==> config.mk <==
export PLATFORM = ihp-sg13g2
export DESIGN_NAME = pipe_hazard_ctrl_flat
export DESIGN_NICKNAME = d
export VERILOG_FILES = /design/src/rtl/pipe_hazard_ctrl_if.sv /design/src/rtl/pipe_hazard_ctrl.sv /design/src/flat_wrapper.sv
export SDC_FILE = /design/constraint.sdc
export NUM_CORES = 1
export LEC_CHECK = 0
export ABC_AREA = 1
export BUFFER_PORTS_ARGS = -buffer_cell sg13g2_buf_4
export CORE_AREA = 25 25 88 91
export DETAILED_ROUTE_END_ITERATION = 8
export DIE_AREA = 0 0 113 116
export MAX_ROUTING_LAYER = Metal4
export SYNTH_ARGS = -nofsm -noshare
export SYNTH_HDL_FRONTEND = slang
export SYNTH_SLANG_ARGS = --single-unit
==> constraint.sdc <==
create_clock -name vclk -period 0.9
set_input_delay 0.18 -clock vclk [all_inputs]
set_output_delay 0.18 -clock vclk [all_outputs]
set_load 0.03 [all_outputs]
==> src/rtl/pipe_hazard_ctrl_if.sv <==
// Hazard-control bundle between the pipeline datapath and pipe_hazard_ctrl.
// The datapath side uses the master modport, and the controller uses the slave modport.
interface pipe_hazard_ctrl_if;
  logic [4:0] d_rs;
  logic [4:0] d_rt;
  logic [1:0] d_tuse_rs;
  logic [1:0] d_tuse_rt;
  logic [4:0] e_dst;
  logic [4:0] m_dst;
  logic [1:0] e_tnew;
  logic [1:0] m_tnew;
  logic       d_md_use;
  logic       e_md_start;
  logic       e_md_div;
  logic       d_eret;
  logic       e_mtc0_epc;
  logic       m_mtc0_epc;
  logic       m_exc;
  logic       stall;
  logic       fd_we;
  logic       req;
  logic       md_busy;

  modport master (
    output d_rs, d_rt, d_tuse_rs, d_tuse_rt, e_dst, m_dst, e_tnew, m_tnew,
    output d_md_use, e_md_start, e_md_div, d_eret, e_mtc0_epc, m_mtc0_epc, m_exc,
    input  stall, fd_we, req, md_busy
  );

  modport slave (
    input  d_rs, d_rt, d_tuse_rs, d_tuse_rt, e_dst, m_dst, e_tnew, m_tnew,
    input  d_md_use, e_md_start, e_md_div, d_eret, e_mtc0_epc, m_mtc0_epc, m_exc,
    output stall, fd_we, req, md_busy
  );
endinterface

==> src/rtl/pipe_hazard_ctrl.sv <==
// Stall/flush controller for the five-stage pipeline, with an optional mult/div scheduler.
// Define PIPE_CTRL_MDU_EN to build the mult/div scheduler. By default it is removed.
module pipe_hazard_ctrl (
  input logic               clk,
  input logic               reset,
  pipe_hazard_ctrl_if.slave hz
);

  logic stall_rs, stall_rt, stall_md, stall_eret;

  // $0 never creates a dependence, whatever the E/M destination fields hold
  assign stall_rs = (hz.d_rs != 5'd0) &&
                    (((hz.d_rs == hz.e_dst) && (hz.e_tnew > hz.d_tuse_rs)) ||
                     ((hz.d_rs == hz.m_dst) && (hz.m_tnew > hz.d_tuse_rs)));
  assign stall_rt = (hz.d_rt != 5'd0) &&
                    (((hz.d_rt == hz.e_dst) && (hz.e_tnew > hz.d_tuse_rt)) ||
                     ((hz.d_rt == hz.m_dst) && (hz.m_tnew > hz.d_tuse_rt)));
  assign stall_eret = hz.d_eret && (hz.e_mtc0_epc || hz.m_mtc0_epc);

  assign hz.req   = hz.m_exc;
  assign hz.stall = (stall_rs || stall_rt || stall_md || stall_eret) && !hz.req;
  assign hz.fd_we = !hz.stall;

`ifdef PIPE_CTRL_MDU_EN
  typedef enum logic {StIdle, StBusy} md_state_e;

  md_state_e  state_q;
  logic [3:0] cnt_q;

  // A start that coincides with an exception is squashed. A running op always completes.
  always_ff @(posedge clk) begin
    if (reset) begin
      state_q <= StIdle;
      cnt_q   <= 4'd0;
    end else begin
      unique case (state_q)
        StIdle: begin
          if (hz.e_md_start && !hz.req) begin
            state_q <= StBusy;
            cnt_q   <= hz.e_md_div ? 4'd10 : 4'd5;
          end
        end
        StBusy: begin
          if (cnt_q == 4'd1) begin
            state_q <= StIdle;
            cnt_q   <= 4'd0;
          end else begin
            cnt_q <= cnt_q - 4'd1;
          end
        end
        default: begin
          state_q <= StIdle;
          cnt_q   <= 4'd0;
        end
      endcase
    end
  end

  assign hz.md_busy = (state_q == StBusy);
  assign stall_md   = hz.d_md_use && (hz.e_md_start || hz.md_busy);
`else
  logic unused_md;
  assign unused_md  = ^{hz.d_md_use, hz.e_md_start, hz.e_md_div, clk, reset};
  assign hz.md_busy = 1'b0;
  assign stall_md   = 1'b0;
`endif

endmodule

==> src/flat_wrapper.sv <==
// flat-port wrapper written by rule: the top's interface ports become plain ports
module pipe_hazard_ctrl_flat 
  (clk, reset, hz_d_rs, hz_d_rt, hz_d_tuse_rs, hz_d_tuse_rt, hz_e_dst, hz_m_dst, hz_e_tnew, hz_m_tnew, hz_d_md_use, hz_e_md_start, hz_e_md_div, hz_d_eret, hz_e_mtc0_epc, hz_m_mtc0_epc, hz_m_exc, hz_stall, hz_fd_we, hz_req, hz_md_busy);
  pipe_hazard_ctrl_if hz_i ();
  input logic clk;
  input logic reset;
  input wire logic [$bits(hz_i.d_rs)-1:0] hz_d_rs;
  input wire logic [$bits(hz_i.d_rt)-1:0] hz_d_rt;
  input wire logic [$bits(hz_i.d_tuse_rs)-1:0] hz_d_tuse_rs;
  input wire logic [$bits(hz_i.d_tuse_rt)-1:0] hz_d_tuse_rt;
  input wire logic [$bits(hz_i.e_dst)-1:0] hz_e_dst;
  input wire logic [$bits(hz_i.m_dst)-1:0] hz_m_dst;
  input wire logic [$bits(hz_i.e_tnew)-1:0] hz_e_tnew;
  input wire logic [$bits(hz_i.m_tnew)-1:0] hz_m_tnew;
  input wire logic [$bits(hz_i.d_md_use)-1:0] hz_d_md_use;
  input wire logic [$bits(hz_i.e_md_start)-1:0] hz_e_md_start;
  input wire logic [$bits(hz_i.e_md_div)-1:0] hz_e_md_div;
  input wire logic [$bits(hz_i.d_eret)-1:0] hz_d_eret;
  input wire logic [$bits(hz_i.e_mtc0_epc)-1:0] hz_e_mtc0_epc;
  input wire logic [$bits(hz_i.m_mtc0_epc)-1:0] hz_m_mtc0_epc;
  input wire logic [$bits(hz_i.m_exc)-1:0] hz_m_exc;
  output wire logic [$bits(hz_i.stall)-1:0] hz_stall;
  output wire logic [$bits(hz_i.fd_we)-1:0] hz_fd_we;
  output wire logic [$bits(hz_i.req)-1:0] hz_req;
  output wire logic [$bits(hz_i.md_busy)-1:0] hz_md_busy;
  assign hz_i.d_rs = hz_d_rs;
  assign hz_i.d_rt = hz_d_rt;
  assign hz_i.d_tuse_rs = hz_d_tuse_rs;
  assign hz_i.d_tuse_rt = hz_d_tuse_rt;
  assign hz_i.e_dst = hz_e_dst;
  assign hz_i.m_dst = hz_m_dst;
  assign hz_i.e_tnew = hz_e_tnew;
  assign hz_i.m_tnew = hz_m_tnew;
  assign hz_i.d_md_use = hz_d_md_use;
  assign hz_i.e_md_start = hz_e_md_start;
  assign hz_i.e_md_div = hz_e_md_div;
  assign hz_i.d_eret = hz_d_eret;
  assign hz_i.e_mtc0_epc = hz_e_mtc0_epc;
  assign hz_i.m_mtc0_epc = hz_m_mtc0_epc;
  assign hz_i.m_exc = hz_m_exc;
  assign hz_stall = hz_i.stall;
  assign hz_fd_we = hz_i.fd_we;
  assign hz_req = hz_i.req;
  assign hz_md_busy = hz_i.md_busy;
  pipe_hazard_ctrl u_core (.clk(clk), .reset(reset), .hz(hz_i));
endmodule
==> results of run 1 <==
[path summary, 6_finish.rpt]
check,slack (ps),cells after the start,from,to
worst max-delay path,-140,11,hz_d_rs[3],hz_stall
worst min-delay path,500,2,hz_m_exc,hz_req
[metrics by stage]
stage,total power [mW],hold slack [ps],setup TNS [ps],setup WS [ps]
finish,0.301,504,-268,-135
global route,0.323,512,-376,-190
CTS,0.241,507,-284,-149
detailed placement,0.222,507,-317,-178
global placement,0.220,506,-288,-161
floorplan,0.0994,474,0,3.94
[per-layer routing]
layer	share of wire, %	vias to the layer above	GRT usage [%]
Metal5	0	-	-
Metal4	0.94	0	0
Metal3	36	7	4.09
Metal2	63	243	7.74
Metal1	-	345	-
[critical path: stages]
cell,delay [ps]
buf_4,80
nor2_2,40
nor2_2,50
nand2_1,70
nor2_2,70
nand2_2,60
nand2_2,40
nand2_2,50
nor2b_2,80
nor2b_2,60
buf_8,90
[logic make-up after synthesis]
kind of cell | Yosys count | share of synthesized area (%)
buffers and inverters | 11 | 9.96
other | 1 | 0.885
and+or+nand+nor | 61 | 58.9
xor gates and xnor gates | 15 | 26.6
AOI/OAI and AO/OA | 3 | 3.75
[power by group through the flow]
stage | combinational (mW) | clock, mW | sequential [mW]
floorplan | 0.0994 | 0 | 0
global placement | 0.220 | 0 | 0
detailed placement | 0.222 | 0 | 0
CTS | 0.241 | 0 | 0
global route | 0.323 | 0 | 0
[cell type report]
type	instances	area [sq um]	area share (%)
multi-input combinational	79	855	51.3
timing repair buffer	38	719	43.1
tie	1	7.26	0.436
inverter	9	85.3	5.12
[cells in the mapped netlist, drive strengths merged]
cell    number
o21ai        1
xnor2       15
nand3        2
tielo        1
nand2b       6
nand2       32
nor4         2
nor2b        4
inv          9
nor2        15
buf          2
a22oi        2
[timing repair]
item | CTS | global route
setup endpoints to repair | 2 | 2
gates resized for setup | 12 | 43
setup buffers | 0 | 0
pin swaps | 9 | 28
==> metrics.md, run 1 <==
| Metric | Value |
|---|---|
| Status | finished with violations |
| Violated checks | negative setup slack |
| CP Data Arrival Time | 860 ps |
| Register area | 0 sq um |
| Final instance area | 1670 sq um |
| Vias in the first global route | 635 |
| Metal3 wire length | 1040 um |
| Flop+latch power | 0 mW |
| Switching pwr | 0.116 mW |
| Seq/Total Area, Yosys | 0% |
| Final worst slack | -135 ps |
| Global-route wire length before repair | 4210 um |
| Comb power | 0.300 mW |
| CP Class | in2out |
| Max FO, Critical Path | 4 |
| First-pass detailed-route iteration total | 4 |
| Crit path time final | 1040 ps |
| Post-CTS Hold Buffers | 0 |
| Area delta synth->final | 103% |
| Cells after DPL | 127 |
| Post-route clock period utilization | 115% |
| Worst setup EP type | primary output |
| Pwr top | combinational logic |
| RSZ-0062 raised after global routing | yes |
| Synth Net Count | 128 |
| HPWL after DPL | 2480 um |
| Drt via density | 4.69 |
| Min-delay worst type | in2out |
| GRT overflow | 0 |
| Fraction of layout instances using a drive strength above 1 | 61.4% |
| Synth Instances | 91 |
| LEAKAGE | 164 nW |
| VDD IR-drop max | 1.80 mV |
| Die Area | 13100 sq um |
| Final setup vio count | 2 |
| Library cells used by synthesis | 17 |
| N_diodes | 0 |
| Comb pwr share | 100.0% |
| Initial antenna violation count | 0 |
| Gr usage total | 3.95% |
| Mapped cell area | 820 sq um |
| Top cell type's share of synthesized area | 27.4% |
| MaxCap Viol Count | 0 |
| Pins over their fanout limit | 0 |
| Worst Max-Slew Pin Slew | 147 ps |
| Area after DPL | 1340 sq um |
| Seq cells | 0 |
| Power Dens Cells | 180 nW/um^2 |
| Metal4 WL | 27 um |
| Switch share | 38.6% |
| FMAX | 966 MHz |
| Synth area leaders | nand2_1, xnor2_1, nor2_1 |
| Metal2 Routed Length | 1790 um |
| Non-Filler Instances | 127 |
| Iter 0 DRT Violations | 15 |
| Die X-Extent | 113 um |
| Routability cong. | 0.642 |
| Final nets | 166 |
| Via count | 595 |
| Std cell rows | 17 |
| Port buffer count | 35 |
| Max_slew headroom | 94.1% |
| WL/cell | 22.5 um |
| Final WL | 2860 um |
| Post-route ant nets | 0 |
| TAP cells | 0 |
| Critical path data required time | 720 ps |
| Fin util | 41.5% |
| Startpoint type of the worst setup path | input pin |
| Syn_area_per_cell | 9.01 sq um |
| Power Internal | 0.185 mW |
| Largest net degree at the start of global routing | 5 |
| Clock buffers | 0 |
| Synth warnings | 0 |
| DRC violations left | 0 |
| Most frequent cells in the layout | nand2_2, buf_4, xnor2_1, buf_8, nand2_1 |
| Synth area leader | nand2_1 |
| Final hold violation count | 0 |
| Die height | 116 um |
| Max-slew violation count | 0 |
| IO Pins | 41 |
| Initial core utilization | 20.5% |
| Sequential fraction of design power | 0% |
| Filler Cell Count | 265 |
| Core Region | 4010 sq um |
No activity file was read; power rests on OpenSTA's default activity.
==> run 2, diff against run 1 <==
- clock period: 0.9 -> 1.2 ns (I/O delays scaled with it)
==> run 2 against run 1 <==
Net effect:
- the flow now finishes without violations
- hold slack improved by 120 ps
- utilization shrank 5.4 points
- design area fell by 13%
- first-iteration DRC count increased by 33%
- wire length down 3.8%
- sequential share of layout area did not move
- count of clock-buffer cells in the layout is the same
- total power is 37% lower
- worst setup slack better by 140 ps
- combinational power shrank 37%
- critical endpoint unchanged
- largest power group unchanged
==> metrics.md, run 2 (synthesis results as in run 1) <==
| Metric | Value |
|---|---|
| Status | finished, final reports clean |
| Drt via density | 4.48 (-4.5%) |
| Final nets | 163 (-1.8%) |
| Worst Max-Slew Pin Slew | 156 ps (+8.54 ps) |
| Comb pwr share | 99.9% (about the same) |
| CP Data Arrival Time | 950 ps (+90 ps) |
| Register area | 0 sq um (unchanged) |
| Switching pwr | 0.0793 mW (-32%) |
| CP Class | in2out |
| GRT overflow | 0 (unchanged) |
| Die height | 116 um (unchanged) |
| Routability cong. | 0.642 (about the same) |
| Std cell rows | 17 (unchanged) |
| Final WL | 2750 um (-3.8%) |
| First-pass detailed-route iteration total | 4 (unchanged) |
| Clock buffers | 0 (unchanged) |
| Total Neg Setup Slack | 0 ps (+268 ps) |
| Fraction of layout instances using a drive strength above 1 | 54.8% (-6.6 points) |
| IO Pins | 41 (unchanged) |
| Filler Cell Count | 288 (+8.7%) |
| Area after DPL | 1310 sq um (-1.6%) |
| Gr usage total | 3.77% (-0.18 points) |
| Core Region | 4010 sq um (unchanged) |
| Power Dens Cells | 131 nW/um^2 (-27%) |
| Max-slew violation count | 0 (unchanged) |
| WL/cell | 22.2 um (-1.5%) |
| Iter 0 DRT Violations | 20 (+5) |
| Worst setup EP type | primary output |
| Min-Delay Path Depth | 2 (unchanged) |
| Post-route ant nets | 0 (unchanged) |
| Seq cells | 0 (unchanged) |
| Initial core utilization | 20.5% (unchanged) |
| Die X-Extent | 113 um (unchanged) |
| Most frequent cells in the layout | buf_4, nand2_1, xnor2_1, nand2_2, nor2_2 |
| RSZ-0062 raised after global routing | yes |
| Vias in the first global route | 598 (-5.8%) |
| Post-route clock period utilization | 99.4% |
| Max FO, Critical Path | 2 (-2) |
| Cells after DPL | 124 (-2.4%) |
| Crit path time final | 1190 ps |
| Final hold violation count | 0 (unchanged) |
| Port buffer count | 35 (unchanged) |
| Post CTS Setup Buffer Count | 0 (unchanged) |
| FMAX | 838 MHz |
| Critical path data required time | 960 ps (+240 ps) |
| Fin util | 36.2% (-5.4 points) |
| Comb power | 0.190 mW (-37%) |
| Final setup vio count | 0 (-2) |
| Largest net degree at the start of global routing | 5 (unchanged) |
| Pwr top | combinational logic |
| Min-delay src | hz_m_exc |
| Non-Filler Instances | 124 (-2.4%) |
| Total power | 0.190 mW (-37%) |
| N_diodes | 0 (unchanged) |
| Sequential fraction of design power | 0% (unchanged) |
| Final instance area | 1450 sq um (-13%) |
| Most common cell after layout, fill and taps aside | buf_4 |
| Worst-case hold path end point | hz_req |
| Via count | 555 (-6.7%) |
| TAP cells | 0 (unchanged) |
| MaxCap Viol Count | 0 (unchanged) |
| Area delta synth->final | 76.8% |
| Die Area | 13100 sq um (unchanged) |
| Pins over their fanout limit | 0 (unchanged) |
| Power Internal | 0.111 mW (-40%) |
| DRC violations left | 0 (unchanged) |
| VDD IR-drop max | 1.81 mV (+0.79%) |
| Post-CTS Hold Buffers | 0 (unchanged) |
| Global-route wire length before repair | 3980 um (-5.5%) |
| HPWL after DPL | 2490 um (+0.42%) |
| Flop+latch power | 0 mW |
| Switch share | 41.7% (+3.2 points) |
| LEAKAGE | 169 nW (+3.1%) |
| Min-delay worst type | in2out |
| Initial antenna violation count | 0 (unchanged) |
| Startpoint type of the worst setup path | input pin |
| Max_slew headroom | 93.8% (-0.34 points) |
==> run 2: worst max-delay path by stage <==
stage                     cells past startpoint        to  slack, ps             from
final                                        10  hz_stall          7      hz_e_dst[1]
after floorplan                              10  hz_fd_we        180  hz_d_tuse_rt[0]
after detailed placement                     13  hz_stall       0.04  hz_d_tuse_rt[1]
after global routing                         10  hz_stall        -60      hz_e_dst[1]
after CTS                                    13  hz_stall         10  hz_d_tuse_rt[1]
after global placement                       11  hz_stall         20      hz_m_dst[2]
==> run 2: worst max-delay path: stages <==
cell and delay [ps]:
buf_4 80, xnor2_1 80, nand2_1 90, nor2_2 80, nand2_2 60, nand2_2 40, nand2_2 40, nor2b_2 80
nor2b_2 60, buf_8 90
==> run 2: metrics by stage <==
stage | hold WS [ps] | worst slack (ps)
after floorplan | 594 | 184
after global placement | 627 | 19.6
after detailed placement | 627 | 0.0401
after CTS | 627 | 13.3
after global routing | 632 | -59.1
final | 624 | 7.03
==> run 2: final cells by class <==
class                           instances  area, sq um  area share [%]
Multi-Input combinational cell         79          811            55.9
Timing Repair Buffer                   35          557            38.4
Inverter                                9         74.4            5.13
Tie cell                                1         7.26           0.501
==> run 2: what timing repair did <==
| action | in CTS | in global routing |
|---|---|---|
| hold endpoints to repair | 0 | 0 |
| resized for setup | 1 | 27 |
| setup endpoints to repair | 1 | 2 |
| pin swaps | 0 | 13 |
==> run 2: power by group through the flow <==
| stage | combinational [mW] | sequential [mW] | clock, mW |
|---|---|---|---|
| after floorplan | 0.0746 | 0 | 0 |
| after global placement | 0.163 | 0 | 0 |
| after detailed placement | 0.165 | 0 | 0 |
| after CTS | 0.166 | 0 | 0 |
| after global routing | 0.207 | 0 | 0 |
==> run 2: per-layer routing <==
| layer | GRT usage (%) | wire (um) |
|---|---|---|
| Metal2 | 7.28 | 1710 |
| Metal3 | 3.98 | 1040 |
| Metal4 | 0 | 4 |
| Metal5 | - | 0 |
==> run 3, diff against run 2 <==
- ABC_AREA: 1 -> 0
==> run 3 against run 2 <==
Net effect:
- area after synthesis fell by 20%
- hold slack gained 12 ps
- synthesized cell count decreased by 35%
- combinational power is 6% lower
- critical path type unchanged
- largest power group unchanged
==> metrics.md, run 3 <==
| Metric | Value |
|---|---|
| Comb power | 0.178 mW (-6%) |
| Core Region | 4010 sq um (unchanged) |
| Die X-Extent | 113 um (unchanged) |
| Library cells used by synthesis | 17 (unchanged) |
| Die height | 116 um (unchanged) |
| Pins over their fanout limit | 0 (unchanged) |
| Post CTS Setup Buffer Count | 0 (unchanged) |
| Initial core utilization | 16.3% (-4.1 points) |
| Final WL | 2660 um (-3.3%) |
| CP Class | in2out |
| DRC violations left | 0 (unchanged) |
| Post-CTS Hold Buffers | 0 (unchanged) |
| Switch share | 37.5% (-4.2 points) |
| Synth warnings | 0 (unchanged) |
| Critical path origin | hz_e_dst[0] |
| Power Internal | 0.111 mW (+0.43%) |
| Via count | 473 (-15%) |
| Max-slew violation count | 0 (unchanged) |
| Seq cells | 0 (unchanged) |
| Status | finished, final reports clean |
| Critical path data required time | 960 ps (about the same) |
| Non-Filler Instances | 95 (-23%) |
| N_diodes | 0 (unchanged) |
| FMAX | 835 MHz (-0.33%) |
| Min-Delay Path Depth | 2 (unchanged) |
| Final instance area | 1330 sq um (-8.5%) |
| RSZ-0062 raised after global routing | yes |
| Drt via density | 4.98 (+11%) |
| Switching pwr | 0.0668 mW (-16%) |
| Comb pwr share | 99.9% (about the same) |
| CP Data Arrival Time | 960 ps (about the same) |
| Syn_area_per_cell | 11.1 sq um (+23%) |
| Area delta synth->final | 102% |
| Max_slew headroom | 93.0% (-0.79 points) |
| Sequential fraction of design power | 0% (unchanged) |
| Final nets | 134 (-18%) |
| Port buffer count | 35 (unchanged) |
| Final setup vio count | 0 (unchanged) |
| Final hold violation count | 0 (unchanged) |
| Synth area leaders | xnor2_1, o21ai_1, a21oi_1 |
| Most common cell after layout, fill and taps aside | buf_4 |
| Min-delay worst type | in2out |
| Std cell rows | 17 (unchanged) |
| Synth area leader | xnor2_1 |
| HPWL after DPL | 2470 um (-0.80%) |
| Most numerous cell in the Yosys netlist | xnor2_1 |
| Synth cell count leaders | xnor2_1, o21ai_1, a21oi_1, inv_1 |
| Worst Max-Slew Pin Slew | 175 ps (+19.7 ps) |
| Gr usage total | 3.80% (+0.032 points) |
| Post-route ant nets | 0 (unchanged) |
| Post-route clock period utilization | 99.7% (+0.33 points) |
| Min-delay src | hz_m_exc |
| Filler Cell Count | 273 (-5.2%) |
| Area after DPL | 1170 sq um (-11%) |
| Startpoint type of the worst setup path | input pin |
| Total power | 0.178 mW (-6.4%) |
| VDD IR-drop max | 1.49 mV (-18%) |
| Vias in the first global route | 584 (-2.3%) |
| Most frequent cells in the layout | buf_4, xnor2_1, buf_8, o21ai_1, inv_1 |
| Die Area | 13100 sq um (unchanged) |
| Routability cong. | 0.695 (+8.3%) |
| Largest net degree at the start of global routing | 5 (unchanged) |
| Iter 0 DRT Violations | 52 (+160%) |
| GRT overflow | 0 (unchanged) |
| Crit path time final | 1200 ps (+3.92 ps) |
| Worst-case hold path end point | hz_req |
| Seq/Total Area, Yosys | 0% (unchanged) |
| WL/cell | 28.0 um (+26%) |
| Initial antenna violation count | 0 (unchanged) |
| Fraction of layout instances using a drive strength above 1 | 44.2% (-11 points) |
| Clock buffers | 0 (unchanged) |
| Worst setup EP type | primary output |
| Top cell type's share of synthesized area | 39.9% (+12 points) |
| MaxCap Viol Count | 0 (unchanged) |
| LEAKAGE | 180 nW (+6.7%) |
| Cells after DPL | 95 (-23%) |
| Global-route wire length before repair | 3950 um (-0.73%) |
| Register area | 0 sq um (unchanged) |
| Power Dens Cells | 134 nW/um^2 (+2.4%) |
| Flop+latch power | 0 mW |
| Mapped cell area | 655 sq um (-20%) |
| Max FO, Critical Path | 2 (unchanged) |
| IO Pins | 41 (unchanged) |
| TAP cells | 0 (unchanged) |
| First-pass detailed-route iteration total | 3 (-1) |
| Synth Net Count | 96 (-25%) |
| Synth Instances | 59 (-35%) |
| Pwr top | combinational logic |
==> run 3: stage by stage <==
step	hold slack [ps]	TNS (ps)	setup WS [ps]	util, %
after floorplan	594	0	149	-
after global placement	640	-11.4	-11.4	29.2
after detailed placement	640	-35.5	-24.1	29.2
after CTS	641	-6.50	-6.50	29.7
after global routing	644	-129	-69.8	33.1
final	636	0	3.11	33.1
==> run 3: worst max-delay path by stage <==
stage | end
global route | hz_fd_we
finish | hz_fd_we
detailed placement | hz_fd_we
floorplan | hz_stall
CTS | hz_fd_we
global placement | hz_fd_we
==> run 3: cells by family after synthesis <==
family	count (synthesis)	share of synthesized area (%)
AO/OA/AOI/OAI	12	16.9
XOR/XNOR	20	44.3
buffers and inverters	7	6.37
other	1	1.11
AND/OR/NAND/NOR	19	31.3
==> run 3: repair_timing <==
item | CTS | global route
endpoints found under the setup margin | 2 | 2
pin swaps | 1 | 7
resized for setup | 2 | 13
==> run 3: cell type report <==
type | count | area (sq um) | share of cell area, %
multi-input combinational | 51 | 637 | 48.0
tie | 1 | 7.26 | 0.547
inverter | 5 | 27.2 | 2.05
timing repair buffer | 38 | 655 | 49.4
==> run 3: worst max-delay path, cell delays in order <==
cell     delay [ps]
buf_4            70
xnor2_1          80
nand2_1          90
nor4_2          180
o21ai_1         100
and3_1          100
buf_4            90
==> run 3: power groups by stage <==
stage               Sequential, mW  Clock, mW  Combinational [mW]
floorplan                        0          0              0.0624
global placement                 0          0               0.152
detailed placement               0          0               0.153
CTS                              0          0               0.157
global route                     0          0               0.192
==> run 3: per-layer routing <==
layer	routed length [um]	up-vias	GRT usage, %
Metal5	0	-	-
Metal2	1400	202	6.50
Metal1	-	271	-
Metal3	1260	0	4.68
Metal4	0	0	0
